### config.mk
export PLATFORM = ihp-sg13g2
export DESIGN_NAME = farm_road_request_detector_flat
export DESIGN_NICKNAME = d
export VERILOG_FILES = /design/src/rtl/farm_road_request_detector_if.sv /design/src/rtl/farm_road_request_detector.sv /design/src/flat_wrapper.sv
export SDC_FILE = /design/constraint.sdc
export NUM_CORES = 1
export LEC_CHECK = 0
export BUFFER_PORTS_ARGS = -buffer_cell sg13g2_buf_2
export CELL_PAD_IN_SITES_DETAIL_PLACEMENT = 0
export CELL_PAD_IN_SITES_GLOBAL_PLACEMENT = 1
export CORE_MARGIN = 24
export CORE_UTILIZATION = 52
export CTS_CLUSTER_SIZE = 5
export DETAILED_ROUTE_END_ITERATION = 7
export HOLD_SLACK_MARGIN = 0.15
export PLACE_DENSITY = 0.83
export SYNTH_ARGS = -nofsm -noshare
export SYNTH_HDL_FRONTEND = slang
export SYNTH_SLANG_ARGS = --single-unit
### constraint.sdc
create_clock -name CLOCK_50 -period 5.3 [get_ports CLOCK_50]
set_clock_uncertainty 0.15 [all_clocks]
set_input_delay 1.06 -clock CLOCK_50 [delete_from_list [all_inputs] [get_ports CLOCK_50]]
set_output_delay 1.06 -clock CLOCK_50 [all_outputs]
set_load 0.05 [all_outputs]
### src/rtl/farm_road_request_detector_if.sv
// Farm-road request detector handshake bundle.
// Signals: sensor_raw, grant in; request, serving, car_count, queue_full out.
interface farm_road_request_detector_if #(
   parameter int CNT_W = 4
);
   logic             sensor_raw;
   logic             grant;
   logic             request;
   logic             serving;
   logic [CNT_W-1:0] car_count;
   logic             queue_full;

   // Board/controller side.
   modport master (
      output sensor_raw, grant,
      input  request, serving, car_count, queue_full
   );

   // Detector side.
   modport slave (
      input  sensor_raw, grant,
      output request, serving, car_count, queue_full
   );
endinterface

### src/rtl/farm_road_request_detector.sv
// Farm-road sensor conditioner: sync, debounce, count and hold request.
// Ports: CLOCK_50, RESET (async high), bus (slave: sensor/grant in,
// request/serving/car_count/queue_full out). Macro: FARM_REQ_DEBOUNCE_EN.
module farm_road_request_detector #(
   parameter int DEBOUNCE_CYCLES = 500000,
   parameter int SERVE_CYCLES    = 100000000,
   parameter int CNT_W           = 4
) (
   input logic                         CLOCK_50,
   input logic                         RESET,
   farm_road_request_detector_if.slave bus
);
   localparam int SV_W = (SERVE_CYCLES > 1) ? $clog2(SERVE_CYCLES) : 1;
   localparam logic [CNT_W-1:0] CNT_MAX = '1;

   typedef enum logic [1:0] {
      S_IDLE, S_WAIT, S_SERVE, S_RELEASE
   } state_t;

   state_t           state_q, state_d;
   logic             sync1_q, sync2_q;
   logic             stable, stable_dly_q;
   logic             arrival_q;
   logic [SV_W-1:0]  tmr_q, tmr_d;
   logic             drain;
   logic [CNT_W-1:0] cnt_q, cnt_d;
   logic             full_q;

`ifdef FARM_REQ_DEBOUNCE_EN
   localparam int DB_W = (DEBOUNCE_CYCLES > 1) ? $clog2(DEBOUNCE_CYCLES) : 1;

   logic            stable_q, stable_d;
   logic [DB_W-1:0] db_q, db_d;

   // Accept a new level only after it has differed for DEBOUNCE_CYCLES.
   always_comb begin
      stable_d = stable_q;
      db_d     = '0;
      if (sync2_q != stable_q) begin
         if (db_q == DB_W'(DEBOUNCE_CYCLES - 1)) begin
            stable_d = sync2_q;
         end else begin
            db_d = db_q + 1'b1;
         end
      end
   end

   always_ff @(posedge CLOCK_50 or posedge RESET) begin
      if (RESET) begin
         stable_q <= 1'b0;
         db_q     <= '0;
      end else begin
         stable_q <= stable_d;
         db_q     <= db_d;
      end
   end

   assign stable = stable_q;
`else
   // Without filtering the second synchronizer flop is the stable level.
   assign stable = sync2_q;
`endif

   // Drain pulse ends each full serve interval; timer idles at zero.
   assign drain = (state_q == S_SERVE) &&
                  (tmr_q == SV_W'(SERVE_CYCLES - 1));

   always_comb begin
      tmr_d = tmr_q + 1'b1;
      if (state_q != S_SERVE || drain) begin
         tmr_d = '0;
      end
   end

   // Simultaneous arrival and drain cancel out.
   always_comb begin
      cnt_d = cnt_q;
      case ({arrival_q, drain})
         2'b10:   if (cnt_q != CNT_MAX) cnt_d = cnt_q + 1'b1;
         2'b01:   if (cnt_q != '0) cnt_d = cnt_q - 1'b1;
         default: cnt_d = cnt_q;
      endcase
   end

   always_comb begin
      state_d = state_q;
      case (state_q)
         S_IDLE: begin
            if (arrival_q) state_d = S_WAIT;
         end
         S_WAIT: begin
            if (bus.grant) state_d = S_SERVE;
         end
         S_SERVE: begin
            if (!bus.grant) begin
               state_d = S_WAIT;
            end else if (cnt_q == '0 && !stable) begin
               state_d = S_RELEASE;
            end
         end
         S_RELEASE: begin
            // Next count so an arrival in this very cycle is not lost.
            if (!bus.grant) begin
               state_d = (cnt_d != '0) ? S_WAIT : S_IDLE;
            end
         end
         default: state_d = S_IDLE;
      endcase
   end

   always_ff @(posedge CLOCK_50 or posedge RESET) begin
      if (RESET) begin
         sync1_q      <= 1'b0;
         sync2_q      <= 1'b0;
         stable_dly_q <= 1'b0;
         arrival_q    <= 1'b0;
         tmr_q        <= '0;
         cnt_q        <= '0;
         full_q       <= 1'b0;
         state_q      <= S_IDLE;
      end else begin
         sync1_q      <= bus.sensor_raw;
         sync2_q      <= sync1_q;
         stable_dly_q <= stable;
         arrival_q    <= stable & ~stable_dly_q;
         tmr_q        <= tmr_d;
         cnt_q        <= cnt_d;
         full_q       <= (cnt_d == CNT_MAX);
         state_q      <= state_d;
      end
   end

   assign bus.request    = (state_q == S_WAIT) || (state_q == S_SERVE);
   assign bus.serving    = (state_q == S_SERVE);
   assign bus.car_count  = cnt_q;
   assign bus.queue_full = full_q;
endmodule

### src/flat_wrapper.sv
// flat-port wrapper written by rule: the top's interface ports become plain ports
module farm_road_request_detector_flat 
#(
   parameter int DEBOUNCE_CYCLES = 500000,
   parameter int SERVE_CYCLES    = 100000000,
   parameter int CNT_W           = 4
)
  (CLOCK_50, RESET, bus_sensor_raw, bus_grant, bus_request, bus_serving, bus_car_count, bus_queue_full);
  farm_road_request_detector_if #(.CNT_W(CNT_W)) bus_i ();
  input logic CLOCK_50;
  input logic RESET;
  input wire logic [$bits(bus_i.sensor_raw)-1:0] bus_sensor_raw;
  input wire logic [$bits(bus_i.grant)-1:0] bus_grant;
  output wire logic [$bits(bus_i.request)-1:0] bus_request;
  output wire logic [$bits(bus_i.serving)-1:0] bus_serving;
  output wire logic [$bits(bus_i.car_count)-1:0] bus_car_count;
  output wire logic [$bits(bus_i.queue_full)-1:0] bus_queue_full;
  assign bus_i.sensor_raw = bus_sensor_raw;
  assign bus_i.grant = bus_grant;
  assign bus_request = bus_i.request;
  assign bus_serving = bus_i.serving;
  assign bus_car_count = bus_i.car_count;
  assign bus_queue_full = bus_i.queue_full;
  farm_road_request_detector #(.DEBOUNCE_CYCLES(DEBOUNCE_CYCLES), .SERVE_CYCLES(SERVE_CYCLES), .CNT_W(CNT_W)) u_core (.CLOCK_50(CLOCK_50), .RESET(RESET), .bus(bus_i));
endmodule
# Word level (Yosys, flattened, before mapping)
# Cells that the tools add are included.
# word_totals
register_bits,38
inputBits,4
wordCells,47
# op_classes
add_sub_neg,3
eq_ne,13
n_mux,11
n_bitwise,2
n_reduce_logical,10
# ops
cell,count
adder 27 x 1 -> 27 bit (second input constant),1
== test 27 bit (second input constant),1
two-way mux 27 bit,1
two-way mux 2 bit,5
two-way mux 4 bit,2
one-hot mux 2 bit (4 select lines),1
one-hot mux 4 bit (2 select lines),1
nonzero test 4 bit,2
== test 2 bit (second input constant),3
!= test 2 bit (second input constant),3
adder 4 x 1 -> 4 bit (second input constant),1
== test 2 x 1 -> 1 bit (second input constant),2
== test 4 bit (second input constant),1
logical NOT 4 bit,1
!= test 4 bit (second input constant),1
AND reduction 4 bit,1
subtractor 4 x 1 -> 4 bit (second input constant),1
!= test 3 x 2 -> 1 bit (second input constant),1
logical AND 1 bit,2
logical NOT 2 bit,1
logical OR 1 bit,2
!= test 2 x 1 -> 1 bit (second input constant),1
bitwise AND 1 bit,1
logical NOT 1 bit,1
2 further kinds,2

# Longest topological paths before layout
# Gate-level depths: netlist of run 1.
# logic_depth
depth_word,8
mapped_depth,8

# Worst setup path after synthesis of run 1
# OpenSTA, ideal clock, no wires.
# synth_timing
kind,register to output
startpoint,register u_core.state_q[1]
endpoint,output port bus_request
t_arrival_ns,0.590
required_time_ns,4.090
slack_ns,3.500
path_stages_with_launch,2
path_cell_list,dfrbpq_1 xor2_1
# synth_via
elab_chain_cells,2
word_cells_on_any_way,3
# synth_lines
element,line_no,text
start: declaration,farm_road_request_detector.sv:20,"state_t state_q, state_d;"
start signal: assignment,farm_road_request_detector.sv:129,state_q <= state_d;
== test 2 x 1 -> 1 bit / == test 2 bit (equally long branches),farm_road_request_detector.sv:133,assign bus.request = (state_q == S_WAIT) || (state_q == S_SERVE);
logical OR 1 bit *,farm_road_request_detector.sv:133,
end: declaration,flat_wrapper.sv:14,output wire logic [$bits(bus_i.request)-1:0] bus_request;
# Every way passes the cells marked *; elsewhere a longest branch is shown, timed or not.

# Worst setup path after layout of run 1
# layout_timing
startpoint,register u_core.state_q[0]
endpoint,output port bus_serving
# layout_via
elab_chain_cells,1
# layout_lines
element,line_no,text
== test 2 bit,farm_road_request_detector.sv:134,assign bus.serving = (state_q == S_SERVE);
end: declaration,flat_wrapper.sv:15,output wire logic [$bits(bus_i.serving)-1:0] bus_serving;
# No other way between the ends.

==> summary.txt, run 1 <==
Global route
  – Overflow left after global routing: 0
  – Initial antenna violation count: 0
  – First-pass GRT wire length: 8420 um
  – GR Util Metal2: 11.3%
  – Number of global-route vias before repair: 1448
  – Largest net degree at the start of global routing: 9
  – GR Metal3 Demand/Resource: 7.48%
  – GRT Total Usage: 4.58%
  – Routing usage on Metal4: 0%
  – GRT Max-Usage Layer: Metal2

Power and ir drop
  – Peak VDD IR: 1760 uV
  – Leakage power: 0.163 uW
  – PwrDens: 174 nW/um^2

Route
  – DRC: 0
  – Initial DRC count: 93
  – Initial DRT Pass Iterations: 4
  – Drt total wl: 4910 um
  – WL per Instance: 21.6 um
  – Drt via density: 6.06
  – Antenna Nets Post-Route: 0
  – Routed via count: 1376

Synth
  – Post-Syn Nets: 200
  – Sequential area share after synthesis: 54.4%
  – Synth top area cells: dfrbpq_1 (54%), nor2_1 (6.8%), xnor2_1 (6.4%)
  – Post-Syn Instances: 196
  – Synth warnings: 1
  – Synth Register Bits: 38
  – Post-synth design cell area: 3420 sq um
  – Synth top area share: 54.4%
  – Compound-gate portion of the synthesized area: 4.08%
  – Biggest area consumer among synthesized cells: dfrbpq_1
  – Post-synthesis simple-gate area fraction: 26.1%
  – Combinational family with the most area after synthesis: simple AND/OR/NAND/NOR gates
  – Post-synthesis xor/xnor area fraction: 11.5%
  – Distinct cells, synth: 24
  – Mean Syn Cell Area: 17.5 sq um
  – Mux cell area share after synthesis: 0.530%

Cells and area
  – Layout net count: 231
  – Most frequent cells in the layout: dfrbpq_1 (38), nor2_1 (32), inv_1 (18), nand2_1 (17), xnor2_1 (15)
  – Area Overhead vs Synth: 9.70%
  – Finished Layout Cells: 227
  – Antenna cell count: 0
  – Ratio of cells with drive above 1 in the final layout: 10.6%
  – Commonest non-fill, non-tap cell in the layout: dfrbpq_1

Critical path
  – CP Capture Type: primary output
  – Worst endpoint required time: 4.09 ns
  – CP cell instances: nand2b_1 -> inv_1 -> buf_2
  – Crit path max-delay family: buffers and inverters
  – CP max stage delay: 0.22 ns
  – Crit Path Max Fanout: 6
  – CP Buf/Inv Count: 2
  – Critical path startpoint category: flop
  – Critical path type: flop to primary output
  – Worst EP arrival: 0.89 ns
  – CP max-delay cell: dfrbpq_1

Floorplan
  – Row cnt: 20
  – Vert. Die Dim: 129 um
  – I/O pins: 11
  – Initial Util: 55.8%
  – CORE AREA: 6130 sq um
  – Die X: 129 um
  – Die area: 16700 sq um
  – Tapcell count: 0

Clocking
  – Clock H-tree levels: 3
  – Post-CTS setup buffer count: 0
  – Clk Latency, worst-skew pair: 0.22 ns
  – Num CTS Buffers: 9
  – Post_cts resized: 0
  – CTS root buf: buf_4
  – Clock transition at path regs: 0.04 ns
  – Clock sinks: 38
  – Clock buffer depth: 2
  – TritonCTS clock tree: done

Timing
  – Fin. Hold Viols: 0
  – Worst-Margin Slew: 0.324 ns
  – Minimum clock period: 2.10 ns
  – Tcrit/Tclk final: 39.6%
  – Total negative setup slack: 0 ns
  – FMAX: 476 MHz
  – Fin. max-slew vios: 0
  – Slew margin rel.: 87.1%
  – Endpoints failing setup: 0
  – Max-fanout violation count: 0
  – Unrepaired setup endpoints after global routing: false

Placed design
  – RD Place Congestion: 0.451
  – Cell count after placement: 213
  – PortBufs: 10
  – Hpwl dp: 3760 um

Run
  – Maxcap violations: 0

Run status
  – Status: finished clean

Hold path
  – Hold/Removal Path Class: flop to flop
## registers in the layout, indices dropped and copies added, names as in the netlist
name / count
u_core.arrival_q: 1
u_core.bus.car_count: 4
u_core.bus.queue_full: 1
u_core.stable: 1
u_core.stable_dly_q: 1
u_core.state_q: 2
u_core.sync1_q: 1
u_core.tmr_q: 27
## layout make-up
cell class	count	area, sq um
inverter	16	87.1
clock buffer	9	131
multi-input combinational	138	1440
timing repair buffer	24	220
sequential	38	1860
clock inverter	2	10.9
fill	323	2380
## kinds of logic after synthesis
kind of cell              Yosys count
DFF                                38
and+or+nand+nor                    96
xor gates and xnor gates           27
buffers and inverters              20
AOI/OAI and AO/OA                  14
muxes                               1
## report_power, final
group,internal (uW),switching (uW),total (uW)
combinational,31.2,75.3,107
sequential,411,10.2,421
clock,63.2,61.0,124
## path summary, 6_finish.rpt
kind                                                from                         end  slack, ns  depth (start not counted)
min                              u_core.stable$_DFF_PP0_  u_core.arrival_q$_DFF_PP0_       0.15                          1
max reg2reg                    u_core.tmr_q[0]$_DFF_PP0_  u_core.tmr_q[26]$_DFF_PP0_       3.26                          7
max                        u_core.state_q[0]$_DFFE_PP0P_                 bus_serving       3.20                          3
min in group asynchronous                          RESET     u_core.stable$_DFF_PP0_       0.96                          2
max in group asynchronous                          RESET   u_core.tmr_q[4]$_DFF_PP0_       3.33                          5
min reg2reg                      u_core.stable$_DFF_PP0_  u_core.arrival_q$_DFF_PP0_       0.15                          1
## stage by stage
step	power, uW	hold slack (ns)	instance area (sq um)	worst slack, ns	utilization [%]
final	652	0.148	3750	3.20	61.2
after CTS	658	0.151	3750	3.17	61.2
after global routing	680	0.167	3750	3.01	61.2
after floorplan	499	0.0336	3420	3.22	-
after global placement	530	0.0399	3560	3.13	58.1
after detailed placement	532	0.0473	3560	3.08	58.1
## routing by layer
layer / vias up / wire [um]
Metal5: - / 0
Metal3: 10 / 2160
Metal2: 616 / 2730
Metal4: 0 / 26
Metal1: 750 / -
## cell usage after synthesis (all sizes together)
master and n:
buf 4, and2 2, nand3 13, inv 16, a21oi 7, dfrbpq 38, xor2 12, nor2b 1
nor4 8, o21ai 4, nor2 34, xnor2 15, mux2 1, nand2 17, or4 2, nand4 5
and3 4, or2 1, nand2b 4, a21o 2, and4 5, a221oi 1
## worst reg2reg max path: cells and delay by family, from the launching register on
| family | cells | stage delay, ns |
|---|---|---|
| flip-flops | 1 | 0.23 |
| XOR/XNOR | 1 | 0.12 |
| AND/OR/NAND/NOR | 6 | 1.43 |
## timing repair
item | 4_1_cts | 5_1_grt
hold endpoints to repair | 3 | 0
endpoints found under the setup margin | 0 | 0
hold buffers | 3 | 0
No activity file was read; power rests on OpenSTA's default activity.
==> inputs of run 2 (changes only) <==
--- a/config.mk
+++ b/config.mk
@@ -5,15 +5,16 @@
 export SDC_FILE = /design/constraint.sdc
 export NUM_CORES = 1
 export LEC_CHECK = 0
+export ABC_AREA = 1
 export BUFFER_PORTS_ARGS = -buffer_cell sg13g2_buf_2
 export CELL_PAD_IN_SITES_DETAIL_PLACEMENT = 0
 export CELL_PAD_IN_SITES_GLOBAL_PLACEMENT = 1
 export CORE_MARGIN = 24
-export CORE_UTILIZATION = 52
+export CORE_UTILIZATION = 43
 export CTS_CLUSTER_SIZE = 5
 export DETAILED_ROUTE_END_ITERATION = 7
 export HOLD_SLACK_MARGIN = 0.15
-export PLACE_DENSITY = 0.83
+export PLACE_DENSITY = 0.74
 export SYNTH_ARGS = -nofsm -noshare
 export SYNTH_HDL_FRONTEND = slang
 export SYNTH_SLANG_ARGS = --single-unit
==> constraint.sdc (replaced) <==
create_clock -name CLOCK_50 -period 1.7 [get_ports CLOCK_50]
set_clock_uncertainty 0.15 [all_clocks]
set_input_delay 0.34 -clock CLOCK_50 [delete_from_list [all_inputs] [get_ports CLOCK_50]]
set_output_delay 0.34 -clock CLOCK_50 [all_outputs]
set_load 0.05 [all_outputs]
==> run 2 against run 1 <==
The run now ends with negative setup slack unresolved. Core utilization shrank 4.7 points. Critical path depth up 8. Global-route usage fell by 0.51 points. First-iteration DRC count fell by 6.5%. Non-clock buffer count increased by 34. Count of clock-buffer cells in the layout unchanged. Routed wire length is 16% higher. Cell count is 31% higher. Clock power increased to 3.2 times the previous value. Via count rose by 19%. Design area grew 11%. Critical endpoint is now u_core.tmr_q[23]$_DFF_PP0_.
==> summary.txt, run 2 <==
Timing
  – Total negative setup slack: -0.145 ns
  – Slew margin rel.: 91.6%
  – Fin. max-slew vios: 0
  – Minimum clock period: 1.74 ns
  – Max-fanout violation count: 0
  – Final setup margin: -0.0374 ns
  – Unrepaired setup endpoints after global routing: true
  – Worst-Margin Slew: 0.211 ns
  – FMAX: 576 MHz
  – Endpoints failing setup: 6
  – Tcrit/Tclk final: 102%
  – Fin. Hold Viols: 0

Route
  – DRC: 0
  – WL Metal2: 3040 um
  – Drt total wl: 5710 um
  – Metal4 WL: 140 um
  – Initial DRC count: 87
  – Initial DRT Pass Iterations: 5
  – Antenna Nets Post-Route: 0
  – Metal3 WL: 2530 um
  – Routed via count: 1641
  – WL per Instance: 19.2 um
  – Top routing layer used: Metal4
  – Drt via density: 5.53

Synth
  – Synth top area cells: dfrbpq_1 (55%), nor2_1 (8.7%), nor3_1 (6.7%)
  – Mean Syn Cell Area: 14.9 sq um
  – Top cells by count, synth: nor2_1 (41), inv_1 (39), dfrbpq_1 (38)
  – Sequential area share after synthesis: 54.6%
  – Synth warnings: 1
  – Biggest area consumer among synthesized cells: dfrbpq_1
  – Synth Register Bits: 38
  – Most common cell in the netlist: nor2_1
  – Post-Syn Instances: 229
  – Distinct cells, synth: 19
  – Top_reg_cell synth: dfrbpq_1
  – Post-Syn Nets: 233
  – Synth top area share: 54.6%
  – Post-synth design cell area: 3410 sq um

Run status
  – Failing checks: negative setup slack
  – Status: complete, but fails checks

Run
  – Maxcap violations: 0

Placed design
  – Place WS: 0.0385 ns
  – Hpwl dp: 4050 um
  – Cell count after placement: 265
  – RD Place Congestion: 0.462
  – PortBufs: 10

Global route
  – Largest net degree at the start of global routing: 9
  – Number of global-route vias before repair: 1539
  – First-pass GRT wire length: 8610 um
  – Initial antenna violation count: 0
  – GRT Total Usage: 4.07%
  – Overflow left after global routing: 0

Critical path
  – Critical path startpoint category: flop
  – Crit Path Max Fanout: 3
  – CP max stage delay: 0.21 ns
  – CP max-delay cell: dfrbpq_2
  – CP cell instances: nand3_1 -> nor3_2 -> nand4_1 -> buf_1 -> nor3_2 -> nand4_1 -> nor3_2 -> nand4_1 -> buf_1 -> nand2_1 -> nor2_1
  – CP Buf/Inv Count: 2
  – Crit path max-delay family: simple AND/OR/NAND/NOR gates
  – Worst endpoint required time: 1.67 ns
  – Worst EP arrival: 1.70 ns
  – CP Capture Type: flop
  – Critical path type: flop to flop

Floorplan
  – CORE AREA: 7380 sq um
  – Initial Util: 46.1%
  – Die area: 18800 sq um
  – Tapcell count: 0
  – Vert. Die Dim: 137 um
  – I/O pins: 11
  – Row cnt: 22
  – Die X: 137 um

Clocking
  – Clk Latency, worst-skew pair: 0.23 ns
  – Clock sinks: 38
  – TritonCTS clock tree: done
  – Clock H-tree levels: 3
  – CTS root buf: buf_4
  – Clock buffer depth: 2
  – Clock transition at path regs: 0.04 ns
  – Num CTS Buffers: 9

Cells and area
  – Largest Register: u_core.tmr_q
  – Area Overhead vs Synth: 22.5%
  – Antenna cell count: 0
  – Most frequent cells in the layout: inv_1 (39), buf_1 (35), dfrbpq_1 (35), nor2_1 (34), nand2_1 (24)
  – Commonest non-fill, non-tap cell in the layout: inv_1
  – Finished Layout Cells: 297
  – Layout net count: 301
  – Largest register FFs: 27
  – Ratio of cells with drive above 1 in the final layout: 20.9%

Power and ir drop
  – PwrDens: 546 nW/um^2
  – Overall Power: 2280 uW
  – Leakage power: 0.216 uW
  – Peak VDD IR: 4540 uV

Hold path
  – Hold/Removal Path Class: flop to flop
-- run 2: cell count changes after synthesis, moves of 8 or more --
| cell | delta |
|---|---|
| xnor2_1 | -15 |
| nor2_1 | +9 |
| inv_1 | +23 |
| nor3_1 | +25 |
| nand2_1 | +11 |
| nor3_2 | +8 |
| xor2_1 | -11 |
-- run 2: layout make-up --
cell class              instances  area, sq um
multi-input cells             150         1420
repair buffers                 58          521
flip-flops and latches         38         1870
clock buffers                   9          131
clock inverters                 2         10.9
fillers                       422         3210
inverters                      40          223
-- run 2: metrics by stage --
| step | hold WS (ns) | util (%) | instance area, sq um |
|---|---|---|---|
| detailed placement | 0.0485 | 50.0 | 3690 |
| floorplan | 0.0336 | - | 3410 |
| global placement | 0.0367 | 50.0 | 3690 |
| global route | 0.179 | 56.5 | 4170 |
| CTS | 0.151 | 53.0 | 3910 |
| finish | 0.149 | 56.5 | 4170 |
-- run 2: cell families after synthesis --
group	share of synthesized area, %
and+or+nand+nor	34.6
AOI/OAI and AO/OA	3.73
buffers and inverters	6.66
DFF	54.6
xor gates and xnor gates	0.426
-- run 2: power by group --
part,switching [uW],internal [uW]
clock,198,197
combinational,345,185
sequential,38.8,1310
total,581,1700
-- run 2: worst paths after layout --
| check | slack, ns | from | depth (start not counted) | to |
|---|---|---|---|---|
| max | -0.04 | u_core.tmr_q[0]$_DFF_PP0_ | 11 | u_core.tmr_q[23]$_DFF_PP0_ |
| min | 0.15 | u_core.tmr_q[23]$_DFF_PP0_ | 2 | u_core.tmr_q[23]$_DFF_PP0_ |
| max reg2reg | -0.04 | u_core.tmr_q[0]$_DFF_PP0_ | 11 | u_core.tmr_q[23]$_DFF_PP0_ |
| min reg2reg | 0.15 | u_core.tmr_q[23]$_DFF_PP0_ | 2 | u_core.tmr_q[23]$_DFF_PP0_ |
| max in group asynchronous | 0.82 | RESET | 3 | u_core.tmr_q[4]$_DFF_PP0_ |
| min in group asynchronous | 0.30 | RESET | 2 | u_core.sync1_q$_DFF_PP0_ |
-- run 2: tightest hold or removal path, cell delays in order, from the launching register on --
cell	delay, ns
dfrbpq_1	0.19
a21oi_1	0.05
nor2_1	0.03
-- run 2: layer usage --
metal   vias up  global-route usage (%)
Metal5        -                       0
Metal1      903                       -
Metal2      700                    9.63
Metal3       38                    6.93
Metal4        0                       0
-- run 2: repair_timing --
item | in CTS | in global routing
hold buffers | 5 | 1
endpoints found under the hold margin | 4 | 1
endpoints found under the setup margin | 0 | 15
setup buffers | 0 | 15
resized for setup | 0 | 30
